### src/rtl/spi_target_pkg.sv
// Shared constants and types for the SPI target peripheral.
// Latency: n/a (declarations only).
// Backpressure: n/a.
package spi_target_pkg;

    // Byte offsets inside the 16-byte register window
    localparam logic [3:0] REG_CTRL   = 4'h0;
    localparam logic [3:0] REG_STATUS = 4'h4;
    localparam logic [3:0] REG_TXDATA = 4'h8;
    localparam logic [3:0] REG_RXDATA = 4'hC;

    // CTRL bit positions
    localparam int CTRL_EN     = 0;
    localparam int CTRL_IE_RX  = 1;
    localparam int CTRL_IE_TX  = 2;
    localparam int CTRL_IE_OVR = 3;

    // STATUS bit positions
    localparam int STAT_RX_VALID = 0;
    localparam int STAT_TX_EMPTY = 1;
    localparam int STAT_OVERRUN  = 2;
    localparam int STAT_BUSY     = 3;

    // Shift engine states
    typedef enum logic {
        IDLE   = 1'b0,
        ACTIVE = 1'b1
    } eng_state_t;

    // Byte shifted out when the host clocks a frame with nothing queued
    localparam logic [7:0] TX_IDLE_BYTE = 8'hFF;

endpackage

### src/rtl/spi_target_sync.sv
// N-stage synchronizer for one asynchronous pin; every stage resets to 1 (idle level of cs_n).
// Latency: N clk from pin to q.
// Backpressure: none.
// Ports: clk, rst_n (async active-low), d (async pin), q (synchronized level).
module spi_target_sync #(
    parameter int N = 2
) (
    input  logic clk,
    input  logic rst_n,
    input  logic d,
    output logic q
);

    logic [N-1:0] ff;

    always_ff @(posedge clk or negedge rst_n) begin
        if (!rst_n) begin
            ff <= '1;
        end else begin
            ff <= {ff[N-2:0], d};
        end
    end

    assign q = ff[N-1];

endmodule

### src/rtl/spi_target.sv
// Memory-mapped SPI target: mode 0, MSB first, 8-bit frames, with CTRL/STATUS/TXDATA/RXDATA registers.
// Latency: bus reads combinational; pin edges act SYNC_STAGES+1 clk after they occur.
// Backpressure: none; a byte completing while rx_valid is still set raises overrun and overwrites rx_hold.
// Ports: clk/rst_n; mem_addr/mem_wdata/mem_we/mem_re/mem_rdata core bus (rdata 0 when not addressed);
//        ena = CTRL.EN for the pin mux; spi_cs_n/spi_sclk/spi_mosi in; spi_miso/spi_miso_oe out; irq level.
module spi_target
    import spi_target_pkg::*;
#(
    parameter logic [31:0] SPI_TARGET_BASE_ADDR = 32'h4000_6000,
    parameter int          SYNC_STAGES          = 2
) (
    input  logic        clk,
    input  logic        rst_n,
    input  logic [31:0] mem_addr,
    input  logic [31:0] mem_wdata,
    input  logic        mem_we,
    input  logic        mem_re,
    output logic [31:0] mem_rdata,
    output logic        ena,
    input  logic        spi_cs_n,
    input  logic        spi_sclk,
    input  logic        spi_mosi,
    output logic        spi_miso,
    output logic        spi_miso_oe,
    output logic        irq
);

    // ---------------- pin synchronization and edge detection ----------------
    logic cs_s, sclk_s, mosi_s;
    logic cs_prev, sclk_prev;
    logic cs_fall, cs_rise, sclk_rise, sclk_fall;

    spi_target_sync #(.N(SYNC_STAGES)) u_sync_cs   (.clk(clk), .rst_n(rst_n), .d(spi_cs_n), .q(cs_s));
    spi_target_sync #(.N(SYNC_STAGES)) u_sync_sclk (.clk(clk), .rst_n(rst_n), .d(spi_sclk), .q(sclk_s));
    spi_target_sync #(.N(SYNC_STAGES)) u_sync_mosi (.clk(clk), .rst_n(rst_n), .d(spi_mosi), .q(mosi_s));

    always_ff @(posedge clk or negedge rst_n) begin
        if (!rst_n) begin
            cs_prev   <= 1'b1;
            sclk_prev <= 1'b1;
        end else begin
            cs_prev   <= cs_s;
            sclk_prev <= sclk_s;
        end
    end

    assign cs_fall   =  cs_prev   & ~cs_s;
    assign cs_rise   = ~cs_prev   &  cs_s;
    assign sclk_rise = ~sclk_prev &  sclk_s;
    assign sclk_fall =  sclk_prev & ~sclk_s;

    // ---------------- bus decode ----------------
    logic       hit;
    logic [3:0] offs;
    logic       re_q;
    logic       wr_ctrl, wr_status, wr_tx, rd_rx_clr;

    assign hit       = (mem_addr[31:4] == SPI_TARGET_BASE_ADDR[31:4]);
    assign offs      = mem_addr[3:0];
    assign wr_ctrl   = mem_we && hit && (offs == REG_CTRL);
    assign wr_status = mem_we && hit && (offs == REG_STATUS);
    assign wr_tx     = mem_we && hit && (offs == REG_TXDATA);
    // Only the first cycle of a read strobe consumes the received byte
    assign rd_rx_clr = mem_re && !re_q && hit && (offs == REG_RXDATA);

    always_ff @(posedge clk or negedge rst_n) begin
        if (!rst_n) re_q <= 1'b0;
        else        re_q <= mem_re;
    end

    // ---------------- engine FSM ----------------
    logic [3:0] ctrl;
    logic       en;
    eng_state_t state, state_nxt;
    logic       start, shift_rise, shift_fall, stop;

    assign en = ctrl[CTRL_EN];

    always_ff @(posedge clk or negedge rst_n) begin
        if (!rst_n) state <= IDLE;
        else        state <= state_nxt;
    end

    always_comb begin
        state_nxt = state;
        case (state)
            IDLE:    if (en && cs_fall)  state_nxt = ACTIVE;
            ACTIVE:  if (!en || cs_rise) state_nxt = IDLE;
            default: state_nxt = IDLE;
        endcase
    end

    // Leaving ACTIVE masks any sclk edge seen in the same cycle
    always_comb begin
        start      = 1'b0;
        shift_rise = 1'b0;
        shift_fall = 1'b0;
        stop       = 1'b0;
        case (state)
            IDLE: start = en && cs_fall;
            ACTIVE: begin
                if (!en || cs_rise) begin
                    stop = 1'b1;
                end else begin
                    shift_rise = sclk_rise;
                    shift_fall = sclk_fall;
                end
            end
            default: ;
        endcase
    end

    // ---------------- shift datapath ----------------
    logic       rx_valid, tx_empty, overrun;
    logic [7:0] tx_hold, rx_hold, shreg, load_byte, rx_next;
    logic [2:0] bit_cnt;
    logic       miso_q;
    logic       byte_done, load;

    // One register serves both directions: MSB goes out, mosi enters at the LSB
    assign load_byte = tx_empty ? TX_IDLE_BYTE : tx_hold;
    assign rx_next   = {shreg[6:0], mosi_s};
    assign byte_done = shift_rise && (bit_cnt == 3'd7);
    assign load      = start || byte_done;

    always_ff @(posedge clk or negedge rst_n) begin
        if (!rst_n) begin
            shreg   <= '0;
            bit_cnt <= '0;
            miso_q  <= 1'b1;
        end else if (start) begin
            shreg   <= load_byte;
            bit_cnt <= '0;
            miso_q  <= load_byte[7];
        end else if (shift_rise) begin
            shreg   <= byte_done ? load_byte : rx_next;
            bit_cnt <= bit_cnt + 3'd1;
        end else if (shift_fall) begin
            miso_q  <= shreg[7];
        end else if (stop) begin
            miso_q  <= 1'b1;
        end
    end

    // ---------------- registers ----------------
    always_ff @(posedge clk or negedge rst_n) begin
        if (!rst_n) begin
            ctrl     <= '0;
            tx_hold  <= '0;
            tx_empty <= 1'b1;
            rx_hold  <= '0;
            rx_valid <= 1'b0;
            overrun  <= 1'b0;
        end else begin
            if (wr_ctrl) ctrl <= mem_wdata[3:0];

            // A write racing a load: the load takes the old tx_hold, the new byte stays queued
            if (wr_tx) begin
                tx_hold  <= mem_wdata[7:0];
                tx_empty <= 1'b0;
            end else if (load) begin
                tx_empty <= 1'b1;
            end

            // Capture beats a same-cycle read-clear, and that read does not count as an overrun
            if (byte_done) begin
                rx_hold  <= rx_next;
                rx_valid <= 1'b1;
            end else if (rd_rx_clr) begin
                rx_valid <= 1'b0;
            end

            if (byte_done && rx_valid && !rd_rx_clr) begin
                overrun <= 1'b1;
            end else if (wr_status && mem_wdata[STAT_OVERRUN]) begin
                overrun <= 1'b0;
            end
        end
    end

    // ---------------- read mux and outputs ----------------
    always_comb begin
        mem_rdata = '0;
        if (mem_re && hit) begin
            case (offs)
                REG_CTRL:   mem_rdata[3:0] = ctrl;
                REG_STATUS: begin
                    mem_rdata[STAT_RX_VALID] = rx_valid;
                    mem_rdata[STAT_TX_EMPTY] = tx_empty;
                    mem_rdata[STAT_OVERRUN]  = overrun;
                    mem_rdata[STAT_BUSY]     = ~cs_s;
                end
                REG_TXDATA: mem_rdata[7:0] = tx_hold;
                REG_RXDATA: mem_rdata[7:0] = rx_hold;
                default:    mem_rdata = '0;
            endcase
        end
    end

    logic unused_wdata;
    assign unused_wdata = ^mem_wdata[31:8];

    assign ena         = en;
    assign spi_miso    = miso_q;
    assign spi_miso_oe = en & ~cs_s;
    assign irq         = (rx_valid & ctrl[CTRL_IE_RX])
                       | (tx_empty & ctrl[CTRL_IE_TX])
                       | (overrun  & ctrl[CTRL_IE_OVR]);

endmodule
### config.mk
export PLATFORM = asap7
export DESIGN_NAME = spi_target
export DESIGN_NICKNAME = d
export VERILOG_FILES = /design/src/rtl/spi_target_pkg.sv /design/src/rtl/spi_target_sync.sv /design/src/rtl/spi_target.sv
export SDC_FILE = /design/constraint.sdc
export NUM_CORES = 1
export LEC_CHECK = 0
export BUFFER_PORTS_ARGS = -buffer_cell BUFx2_ASAP7_75t_R
export CORE_UTILIZATION = 30
export CORNER = BC
export DETAILED_ROUTE_END_ITERATION = 16
export MAX_ROUTING_LAYER = M5
export PLACE_DENSITY = 0.5
export SETUP_SLACK_MARGIN = 15.0
export SLEW_MARGIN = 40
export SYNTH_ARGS = -nofsm -noshare
export SYNTH_HDL_FRONTEND = slang
export SYNTH_SLANG_ARGS = --single-unit
### constraint.sdc
# times in ps, capacitances in fF
create_clock -name clk -period 250 [get_ports clk]
set_input_delay 25 -clock clk [delete_from_list [all_inputs] [get_ports clk]]
set_output_delay 25 -clock clk [all_outputs]
set_load 0.5 [all_outputs]
==> flow_metrics.env, run 1 <==
export IMPL_hold_slack_ps=2.44
export IMPL_detailedRoute_firstIterationViolations=43
export IMPL_pwr_density_cell_nw_per_um2=11500
export IMPL_die_area_um2=168
export IMPL_syn_inst=248
export IMPL_pin_count_of_the_biggest_net_entering_global_routing=28
export IMPL_global_route_wire_length_before_repair_um=1230
export IMPL_worst_slew_pin_transition_ps=99.0
export IMPL_hold_buffers=17
export IMPL_syn_to_final_growth_pct=26.0
export IMPL_clock_tree_htree_level_count=2
export IMPL_worstRegToRegCells=4
export IMPL_rsz0062_at_grt="false"
export IMPL_slew_violations=0
export IMPL_num_io_pins=107
export IMPL_worstSkewPairLatency_ps=43
export IMPL_grt_overflow_total=0
export IMPL_crit_fanout=9
export IMPL_number_of_global_route_vias_before_repair=2650
export IMPL_slew_headroom_pct=69.1
export IMPL_most_common_layout_cells="76 x BUFx2, 45 x DFFASRHQNx1, 45 x TIEHIx1"
export IMPL_routed_via_density=5.98
export IMPL_yosysWarningCount=1
export IMPL_post_synth_top_area_cell="DFFASRHQNx1"
export IMPL_mappedNetlistArea_um2=36.1
export IMPL_crit_arrival_ps=231
export IMPL_dieHeight_um=13.0
export IMPL_utilization_pct=38.6
export IMPL_min_delay_start="spi_mosi"
export IMPL_worst_hold_path_endpoint="u_sync_mosi.ff[0]$_DFF_PN1_"
export IMPL_fin_worst_skew_ps=3.06
export IMPL_setup_tns_ps=0
export IMPL_cts_repair_timing_setup_buffer_count=0
export IMPL_timing_final_crit_period_ps=203
export IMPL_dp_hpwl_um=606
export IMPL_final_cycle_share_pct=81.1
export IMPL_cap_violations=0
export IMPL_path_clk_slew_ps=20
export IMPL_min_delay_worst_type="primary input to flop"
export IMPL_synthDominantCellAreaShare_pct=47.2
export IMPL_ys_seq_elements=45
export IMPL_cts_path_max_buffers=2
export IMPL_max_freq_mhz=4930
export IMPL_setup_slack_on_the_worst_flop_to_flop_path_ps=47
export IMPL_floorplan_die_width_um=13.0
export IMPL_num_rows=40
export IMPL_floorplan_initialDensity_pct=30.7
export IMPL_synth_sequential_area_ratio_pct=47.2
export IMPL_final_hold_violation_count=0
export IMPL_cts_tree="done"
export IMPL_timing_hold_worst_path_depth=3
export IMPL_crit_type="flop to flop"
export IMPL_synthTopCellsByArea="DFFASRHQNx1 47%, BUFx2 6.5%, OAI22x1 6.5%"
export IMPL_drt_total_wl_um=785
export IMPL_antenna_left=0
export IMPL_detail_route_first_pass_iterations=2
export IMPL_grt_util_all_layers_pct=7.43
export IMPL_post_layout_net_count=439
export IMPL_avg_wl_per_cell_um=1.75
export IMPL_layout_cells_most_common="BUFx2"
export IMPL_drive_gt1_share_pct=36.6
export IMPL_average_instance_area_after_synthesis_um2=0.146
export IMPL_post_cts_resized=0
export IMPL_cts_num_sinks=45
export IMPL_cp_end_kind="flop"
export IMPL_finalSetupViolCount=0
export IMPL_data_required_time_at_the_worst_endpoint_ps=278
export IMPL_antenna_cells_inserted=0
export IMPL_via_count=2687
export IMPL_r2r_end="rx_hold[4]$_DFFE_PN0P_"
export IMPL_cts_buffers_inserted=5
export IMPL_gpl_final_weighted_congestion=0.550
export IMPL_port_buffer_cells=58
export IMPL_synth_distinct_cells=31
export IMPL_root_buffer="BUFx4"
export IMPL_setup_worst_path_start_class="flop"
export IMPL_outcome="finished, final reports clean"
export IMPL_cellLeakagePower_uw=0.0216
export IMPL_drc_errors=0
export IMPL_design_core_area_um2=118
export IMPL_irDropWorstVdd_v=0.00357
export IMPL_regToRegStartpoint="ctrl[0]$_DFFE_PN0P_"
==> cell families (layout without fill, tap and decap cells) <==
| family | after synthesis | after routing | synth area share, % |
|---|---|---|---|
| AND/OR/NAND/NOR | 63 | 63 | 16.1 |
| adder cells (fa/ha/maj) | 1 | 1 | 0.363 |
| flip-flops | 45 | 45 | 47.2 |
| buffers and inverters | 59 | 113 | 10.2 |
| AO/OA/AOI/OAI | 78 | 78 | 25.9 |
| other | 2 | 69 | 0.242 |
==> worst max path at each step <==
stage,slack (ps),depth (start not counted),end,start
after global routing,40,5,rx_hold[4]$_DFFE_PN0P_,ctrl[0]$_DFFE_PN0P_
after detailed placement,35,7,ctrl[0]$_DFFE_PN0P_,mem_addr[18]
after floorplan,64,6,tx_hold[0]$_DFFE_PN0P_,mem_addr[18]
after global placement,36,7,ctrl[0]$_DFFE_PN0P_,mem_addr[18]
after CTS,49,4,rx_hold[4]$_DFFE_PN0P_,ctrl[0]$_DFFE_PN0P_
final,47,4,rx_hold[4]$_DFFE_PN0P_,ctrl[0]$_DFFE_PN0P_
==> power by group <==
group	switching (uW)	total [uW]	internal (uW)	leakage, uW
logic	50.6	98.1	47.6	0.0157
registers	23.2	264	241	0.00523
clock network	88.0	161	73.3	0.000625
total	162	524	362	0.0216
==> synth_stat cells <==
cell,number
DFFASRHQNx1,45
BUFx2,32
INVx1,25
OA21x2,19
OAI22x1,16
AND3x1,13
OAI21x1,13
AO21x1,12
AND2x2,11
OR4x1,10
AOI21x1,8
NOR2x1,8
OR3x1,8
OR2x2,7
OA22x2,4
NAND2x1,2
AND4x1,1
AO22x1,1
AO31x2,1
AO32x1,1
BUFx4f,1
BUFx6f,1
MAJx2,1
NOR3x1,1
OA211x2,1
OA222x2,1
OA31x2,1
OR4x2,1
OR5x1,1
TIEHIx1,1
TIELOx1,1
==> sequential cells by signal, summed over array words and instances, names as in the netlist, 2 cells and up <==
signal,count
bit_cnt,3
ctrl,4
rx_hold,8
shreg,8
tx_hold,8
u_sync_cs.ff,2
u_sync_mosi.ff,2
u_sync_sclk.ff,2
==> layout make-up <==
class                   instances  area (um^2)
inverters                      25         1.09
clock buffers                   7        0.758
repair buffers                 80         5.90
fillers                       641         72.3
well taps                      80         2.33
multi-input cells             142         15.3
clock inverters                 1       0.0729
flip-flops and latches         45         17.1
tie cells                      69         3.02
==> per-stage QoR <==
step	total power [uW]	setup WS (ps)	cell area (um^2)	instances
after global routing	541	39.8	45.5	449
after CTS	528	48.9	45.5	449
final	524	47.2	45.5	449
after floorplan	339	64.2	39.0	315
after detailed placement	363	34.9	43.4	424
after global placement	362	36.0	43.4	424
==> worst max-delay path: stages (launching register included) <==
cell and delay, ps:
DFFASRHQNx1 62, OR2x2 23, AO21x1 28, OR3x1 54
AOI21x1 17
==> metal layers <==
layer  wire length [um]  track usage (%)
M3                  361             11.2
M7                    0                -
M2                  313             12.7
M6                    0                -
M5                   64             2.64
M4                   45             1.48
No activity file was read; power rests on OpenSTA's default activity.
==> run 2, diff against run 1 <==
PLACE_DENSITY = 0.52   (was 0.5)
clock period = 170 ps   (was 250 ps; I/O delays follow)
==> run 2 against run 1 <==
Die area stayed put. Non-clock buffer count is 31 higher. Hold slack better by 4.0 ps. First-iteration DRC count is 23% higher. Clock power is 43% higher. Clock skew is 0.73 ps lower. Sequential cell count stayed put. Register-to-register slack worse by 52 ps. Critical path depth is 3 higher. The run now ends with negative setup slack unresolved.
==> flow_metrics.env, run 2 (synthesis gave the netlist of run 1 again) <==
export IMPL_final_cycle_share_pct=107
export IMPL_detailedRoute_firstIterationViolations=53
export IMPL_post_layout_nonfiller_instances=482
export IMPL_detail_route_first_pass_iterations=3
export IMPL_worstRegToRegCells=6
export IMPL_busiest_layer="M2"
export IMPL_worst_path_stages=7
export IMPL_groute_layer_m4_usage_pct=1.60
export IMPL_crit_start="mem_addr[25]"
export IMPL_numPlacedInstances=433
export IMPL_layout_area_seq_um2=17.1
export IMPL_slew_violations=0
export IMPL_gr_layer_usage_m2_pct=14.1
export IMPL_crit_type="primary input to output port"
export IMPL_setup_worst_path_start_class="primary input"
export IMPL_timing_critical_path_max_delay_family="simple AND/OR/NAND/NOR gates"
export IMPL_multi_input_comb_area_um2=16.7
export IMPL_utilization_pct=42.6
export IMPL_num_io_pins=107
export IMPL_irDropWorstVdd_v=0.00454
export IMPL_regToRegStartpoint="state$_DFF_PN0_"
export IMPL_crit_arrival_ps=164
export IMPL_most_common_layout_cells="72 x BUFx2, 45 x DFFASRHQNx1, 45 x TIEHIx1"
export IMPL_grt_overflow_total=0
export IMPL_avg_wl_per_cell_um=1.78
export IMPL_final_fill_count=648
export IMPL_finalSetupViolCount=25
export IMPL_dieHeight_um=13.0
export IMPL_data_required_time_at_the_worst_endpoint_ps=153
export IMPL_design_core_area_um2=118
export IMPL_num_rows=40
export IMPL_cts_path_max_buffers=2
export IMPL_path_clk_slew_ps=18
export IMPL_m3_length_um=418
export IMPL_cp_end_kind="output port"
export IMPL_worst_slew_pin_transition_ps=67.6
export IMPL_via_count=2836
export IMPL_port_buffer_cells=58
export IMPL_fin_worst_skew_ps=2.33
export IMPL_pin_count_of_the_biggest_net_entering_global_routing=18
export IMPL_clock_tree_htree_level_count=2
export IMPL_crit_fanout=4
export IMPL_wl_m4_um=40
export IMPL_post_layout_net_count=473
export IMPL_drc_errors=0
export IMPL_wl_m2_um=344
export IMPL_critical_path_most_common_cell="OR4x1"
export IMPL_violations_in_the_final_reports="negative setup slack"
export IMPL_cp_slowest_stage_delay_ps=37
export IMPL_floorplan_initialDensity_pct=30.7
export IMPL_layout_cells_most_common="BUFx2"
export IMPL_worstSkewPairLatency_ps=43
export IMPL_fin_ws_ps=-11.4
export IMPL_global_route_wire_length_before_repair_um=1340
export IMPL_cts_num_sinks=45
export IMPL_outcome="complete, but fails checks"
export IMPL_min_delay_worst_type="primary input to asynchronous set/reset pin"
export IMPL_pwr_density_cell_nw_per_um2=15900
export IMPL_cp_buf_inv_count=2
export IMPL_syn_to_final_growth_pct=39.1
export IMPL_grt_util_all_layers_pct=8.20
export IMPL_drive_gt1_share_pct=43.8
export IMPL_ordered_list_of_cells_on_the_worst_path="BUFx6f, OR4x1, OR4x1, OR4x1, NOR2x2, OA21x2, BUFx3"
export IMPL_groute_layer_m3_usage_pct=12.5
export IMPL_timing_final_crit_period_ps=181
export IMPL_floorplan_die_width_um=13.0
export IMPL_rsz0062_at_grt="true"
export IMPL_cellLeakagePower_uw=0.0268
export IMPL_drt_total_wl_um=860
export IMPL_slew_headroom_pct=78.9
export IMPL_antenna_left=0
export IMPL_antenna_cells_inserted=0
export IMPL_gpl_final_weighted_congestion=0.601
export IMPL_max_freq_mhz=5510
export IMPL_die_area_um2=168
export IMPL_cts_tree="done"
export IMPL_dp_hpwl_um=626
export IMPL_cts_buffers_inserted=5
export IMPL_final_hold_violation_count=0
export IMPL_root_buffer="BUFx4"
export IMPL_routed_via_density=5.88
export IMPL_cap_violations=0
export IMPL_critical_path_slowest_cell="OR4x1"
export IMPL_number_of_global_route_vias_before_repair=2783
export IMPL_largest_registers="rx_hold x8, shreg x8, tx_hold x8"
## run 2: stage by stage
stage	worst slack (ps)	hold WS [ps]	area (um^2)	TNS, ps	total power (uW)
6_report	-11.4	6.44	50.2	-122	798
3_3_place_gp	-15.3	18.1	44.6	-259	540
4_1_cts	-12.4	0.856	49.0	-133	790
5_1_grt	-16.5	5.86	50.2	-228	822
3_5_place_dp	-15.7	18.1	44.6	-272	541
2_1_floorplan	-1.31	-8.79	39.2	-19.3	499
## run 2: final timing paths
kind	end	slack, ps
max	mem_rdata[3]	-11
min	u_sync_cs.ff[1]$_DFF_PN1_	6
max reg2reg	spi_miso$_DFFE_PN1P_	-5
min reg2reg	u_sync_sclk.ff[1]$_DFF_PN1_	31
max in group asynchronous	shreg[7]$_DFFE_PN0P_	119
min in group clk	u_sync_mosi.ff[0]$_DFF_PN1_	7
## run 2: power breakdown
| group | total [uW] | switching [uW] | internal [uW] |
|---|---|---|---|
| clock network | 231 | 126 | 105 |
| logic | 173 | 83.7 | 89.1 |
| registers | 395 | 39.9 | 355 |
| total | 798 | 250 | 549 |
## run 2: per-layer routing
| metal | part of all wire (%) | vias to the layer above |
|---|---|---|
| M1 | - | 1084 |
| M2 | 40 | 1560 |
| M3 | 49 | 133 |
| M4 | 4.7 | 59 |
| M5 | 6.6 | 0 |
| M6 | 0 | 0 |
| M7 | 0 | - |
## run 2: timing repair
item	CTS	global route
setup buffers	3	5
gates resized for setup	23	19
pin swaps	16	6
hold buffers	30	1
hold endpoints to repair	36	2
cloned	3	0
endpoints found under the setup margin	32	34
## run 2: tightest hold or removal path: cells and delay by family
| family | cells | cell delay, ps |
|---|---|---|
| buffers and inverters | 3 | 50 |
## run 2: cell type report
cell class | count | share of cell area, %
Sequential cell | 45 | 34.0
Tie cell | 69 | 6.01
Timing Repair Buffer | 111 | 18.4
Clock buffer | 7 | 1.51
Inverter | 25 | 2.24
Tap cell | 80 | 4.64
Multi-Input combinational cell | 145 | 33.2
==> run 3, diff against run 2 <==
CORE_UTILIZATION = 36   (was 30)
PLACE_DENSITY = 0.73   (was 0.52)
==> run 3 against run 2 <==
The run still ends with negative setup slack unresolved. Setup slack better by 2.7 ps. Fmax is 1.5% higher. Combinational power is 2% lower. Critical path depth stayed put. Clock power hardly changed. Via count is 1.6% higher. Final area is 1.9% lower. Wire length is 7.4% lower. Global-route usage is 0.42 points higher. Non-clock buffer count is 6 higher. Sequential cell count stayed put. Largest cell class unchanged. Largest power group unchanged.
==> flow_metrics.env, run 3 (synthesis gave the netlist of run 1 again) <==
export IMPL_antenna_cells_inserted=0
export IMPL_floorplan_die_width_um=12.0
export IMPL_setup_slack_on_the_worst_flop_to_flop_path_ps=-8
export IMPL_path_clk_slew_ps=32
export IMPL_slew_violations=0
export IMPL_routed_via_density=6.02
export IMPL_busiest_layer="M2"
export IMPL_drt_total_wl_um=796
export IMPL_dieHeight_um=12.0
export IMPL_setup_worst_path_start_class="primary input"
export IMPL_global_route_wire_length_before_repair_um=1270
export IMPL_grt_overflow_total=0
export IMPL_fin_worst_skew_ps=4.50
export IMPL_m3_length_um=394
export IMPL_antenna_left=0
export IMPL_grt_util_all_layers_pct=8.62
export IMPL_cts_buffers_inserted=5
export IMPL_port_buffer_cells=58
export IMPL_power_sequential_fraction_pct=49.1
export IMPL_final_fill_count=480
export IMPL_finalSetupViolCount=27
export IMPL_drive_gt1_share_pct=44.0
export IMPL_fin_ws_ps=-8.67
export IMPL_most_common_layout_cells="78 x BUFx2, 45 x DFFASRHQNx1, 45 x TIEHIx1"
export IMPL_data_required_time_at_the_worst_endpoint_ps=153
export IMPL_min_delay_start="spi_sclk"
export IMPL_power_switching_uw=259
export IMPL_worst_slew_pin_transition_ps=71.3
export IMPL_clock_tree_htree_level_count=2
export IMPL_gpl_final_weighted_congestion=0.597
export IMPL_die_area_um2=144
export IMPL_r2r_end="shreg[3]$_DFFE_PN0P_"
export IMPL_dp_hpwl_um=601
export IMPL_crit_arrival_ps=162
export IMPL_worstRegToRegCells=5
export IMPL_timing_final_crit_period_ps=179
export IMPL_cts_tree="done"
export IMPL_largest_registers="rx_hold x8, shreg x8, tx_hold x8"
export IMPL_violations_in_the_final_reports="negative setup slack"
export IMPL_groute_layer_m4_usage_pct=1.36
export IMPL_fraction_of_power_spent_switching_nets_pct=32.8
export IMPL_worst_hold_path_endpoint="u_sync_sclk.ff[0]$_DFF_PN1_"
export IMPL_rsz0062_at_grt="true"
export IMPL_number_of_global_route_vias_before_repair=2718
export IMPL_detail_route_first_pass_iterations=6
export IMPL_cts_path_max_buffers=2
export IMPL_groute_layer_m3_usage_pct=13.6
export IMPL_max_freq_mhz=5600
export IMPL_regToRegStartpoint="state$_DFF_PN0_"
export IMPL_avg_wl_per_cell_um=1.66
export IMPL_irDropWorstVdd_v=0.00524
export IMPL_wl_m2_um=286
export IMPL_cap_violations=0
export IMPL_wl_m4_um=63
export IMPL_cp_end_kind="output port"
export IMPL_cts_num_sinks=45
export IMPL_num_rows=36
export IMPL_syn_to_final_growth_pct=36.5
export IMPL_pwr_density_cell_nw_per_um2=16000
export IMPL_crit_fanout=5
export IMPL_layout_cells_most_common="BUFx2"
export IMPL_slew_headroom_pct=77.7
export IMPL_post_layout_net_count=477
export IMPL_cellLeakagePower_uw=0.0261
export IMPL_min_delay_worst_type="primary input to flop"
export IMPL_hold_slack_ps=6.45
export IMPL_timing_hold_worst_path_depth=4
export IMPL_via_count=2882
export IMPL_utilization_pct=51.0
export IMPL_share_clk_of_total_power_pct=29.5
export IMPL_drc_errors=0
export IMPL_total_power_uw=791
export IMPL_pin_count_of_the_biggest_net_entering_global_routing=19
export IMPL_final_hold_violation_count=0
export IMPL_outcome="complete, but fails checks"
export IMPL_root_buffer="BUFx2"
export IMPL_gr_layer_usage_m2_pct=14.3
export IMPL_worstSkewPairLatency_ps=42
export IMPL_detailedRoute_firstIterationViolations=49
export IMPL_final_cycle_share_pct=105
export IMPL_crit_type="primary input to output port"
export IMPL_floorplan_initialDensity_pct=37.4
export IMPL_design_core_area_um2=96.6
export IMPL_intPower_uw=531
export IMPL_share_comb_of_total_power_pct=21.3
export IMPL_num_io_pins=107
-- run 3: power groups by stage --
stage | registers, uW | logic [uW] | clock network, uW
final | 388 | 169 | 234
after global routing | 391 | 177 | 245
after CTS | 388 | 164 | 234
after detailed placement | 397 | 144 | 0
after global placement | 398 | 141 | 0
after floorplan | 393 | 106 | 0
-- run 3: layout make-up --
class                           instances  area, um^2  area share, %
Timing Repair Buffer                  117        9.61           19.5
Clock inverter                          2       0.190          0.385
Tie cell                               69        3.02           6.12
Clock buffer                            6       0.598           1.21
Sequential cell                        45        17.1           34.6
Inverter                               25        1.12           2.28
Tap cell                               72        2.10           4.26
Multi-Input combinational cell        143        15.6           31.6
-- run 3: metrics by stage --
stage               setup WS (ps)  area [um^2]  cells  TNS (ps)
finish                      -8.67         49.3    479      -137
global route                -14.0         49.3    479      -270
CTS                         -7.69         49.0    477      -125
detailed placement          -15.4         44.8    431      -257
global placement            -13.0         44.8    431      -224
floorplan                   -1.31         39.2    315     -19.3
-- run 3: worst max path at each step --
| stage | end | from | depth (start not counted) |
|---|---|---|---|
| after detailed placement | overrun$_DFFE_PN0P_ | mem_addr[18] | 7 |
| final | mem_rdata[7] | mem_addr[26] | 7 |
| after global routing | mem_rdata[0] | ctrl[0]$_DFFE_PN0P_ | 4 |
| after floorplan | shreg[0]$_DFFE_PN0P_ | ctrl[0]$_DFFE_PN0P_ | 5 |
| after global placement | overrun$_DFFE_PN0P_ | mem_addr[18] | 7 |
| after CTS | mem_rdata[7] | mem_addr[21] | 7 |
-- run 3: per-layer routing --
layer | up-vias | share of wire (%)
M5 | 0 | 6.4
M1 | 1088 | -
M4 | 54 | 7.9
M7 | - | 0
M2 | 1533 | 36
M3 | 207 | 49
M6 | 0 | 0
-- run 3: what timing repair did --
item,CTS,global route
gates resized for setup,21,5
endpoints found under the setup margin,33,33
pin swaps,12,9
hold buffers,30,1
setup buffers,7,1
hold endpoints to repair,26,1
gates cloned,1,0
-- run 3: critical path, cell delays in order --
cell    delay (ps)
BUFx4f          10
OR4x1           28
OR4x1           26
OR4x1           34
BUFx3           22
NOR2x1          10
BUFx3           13
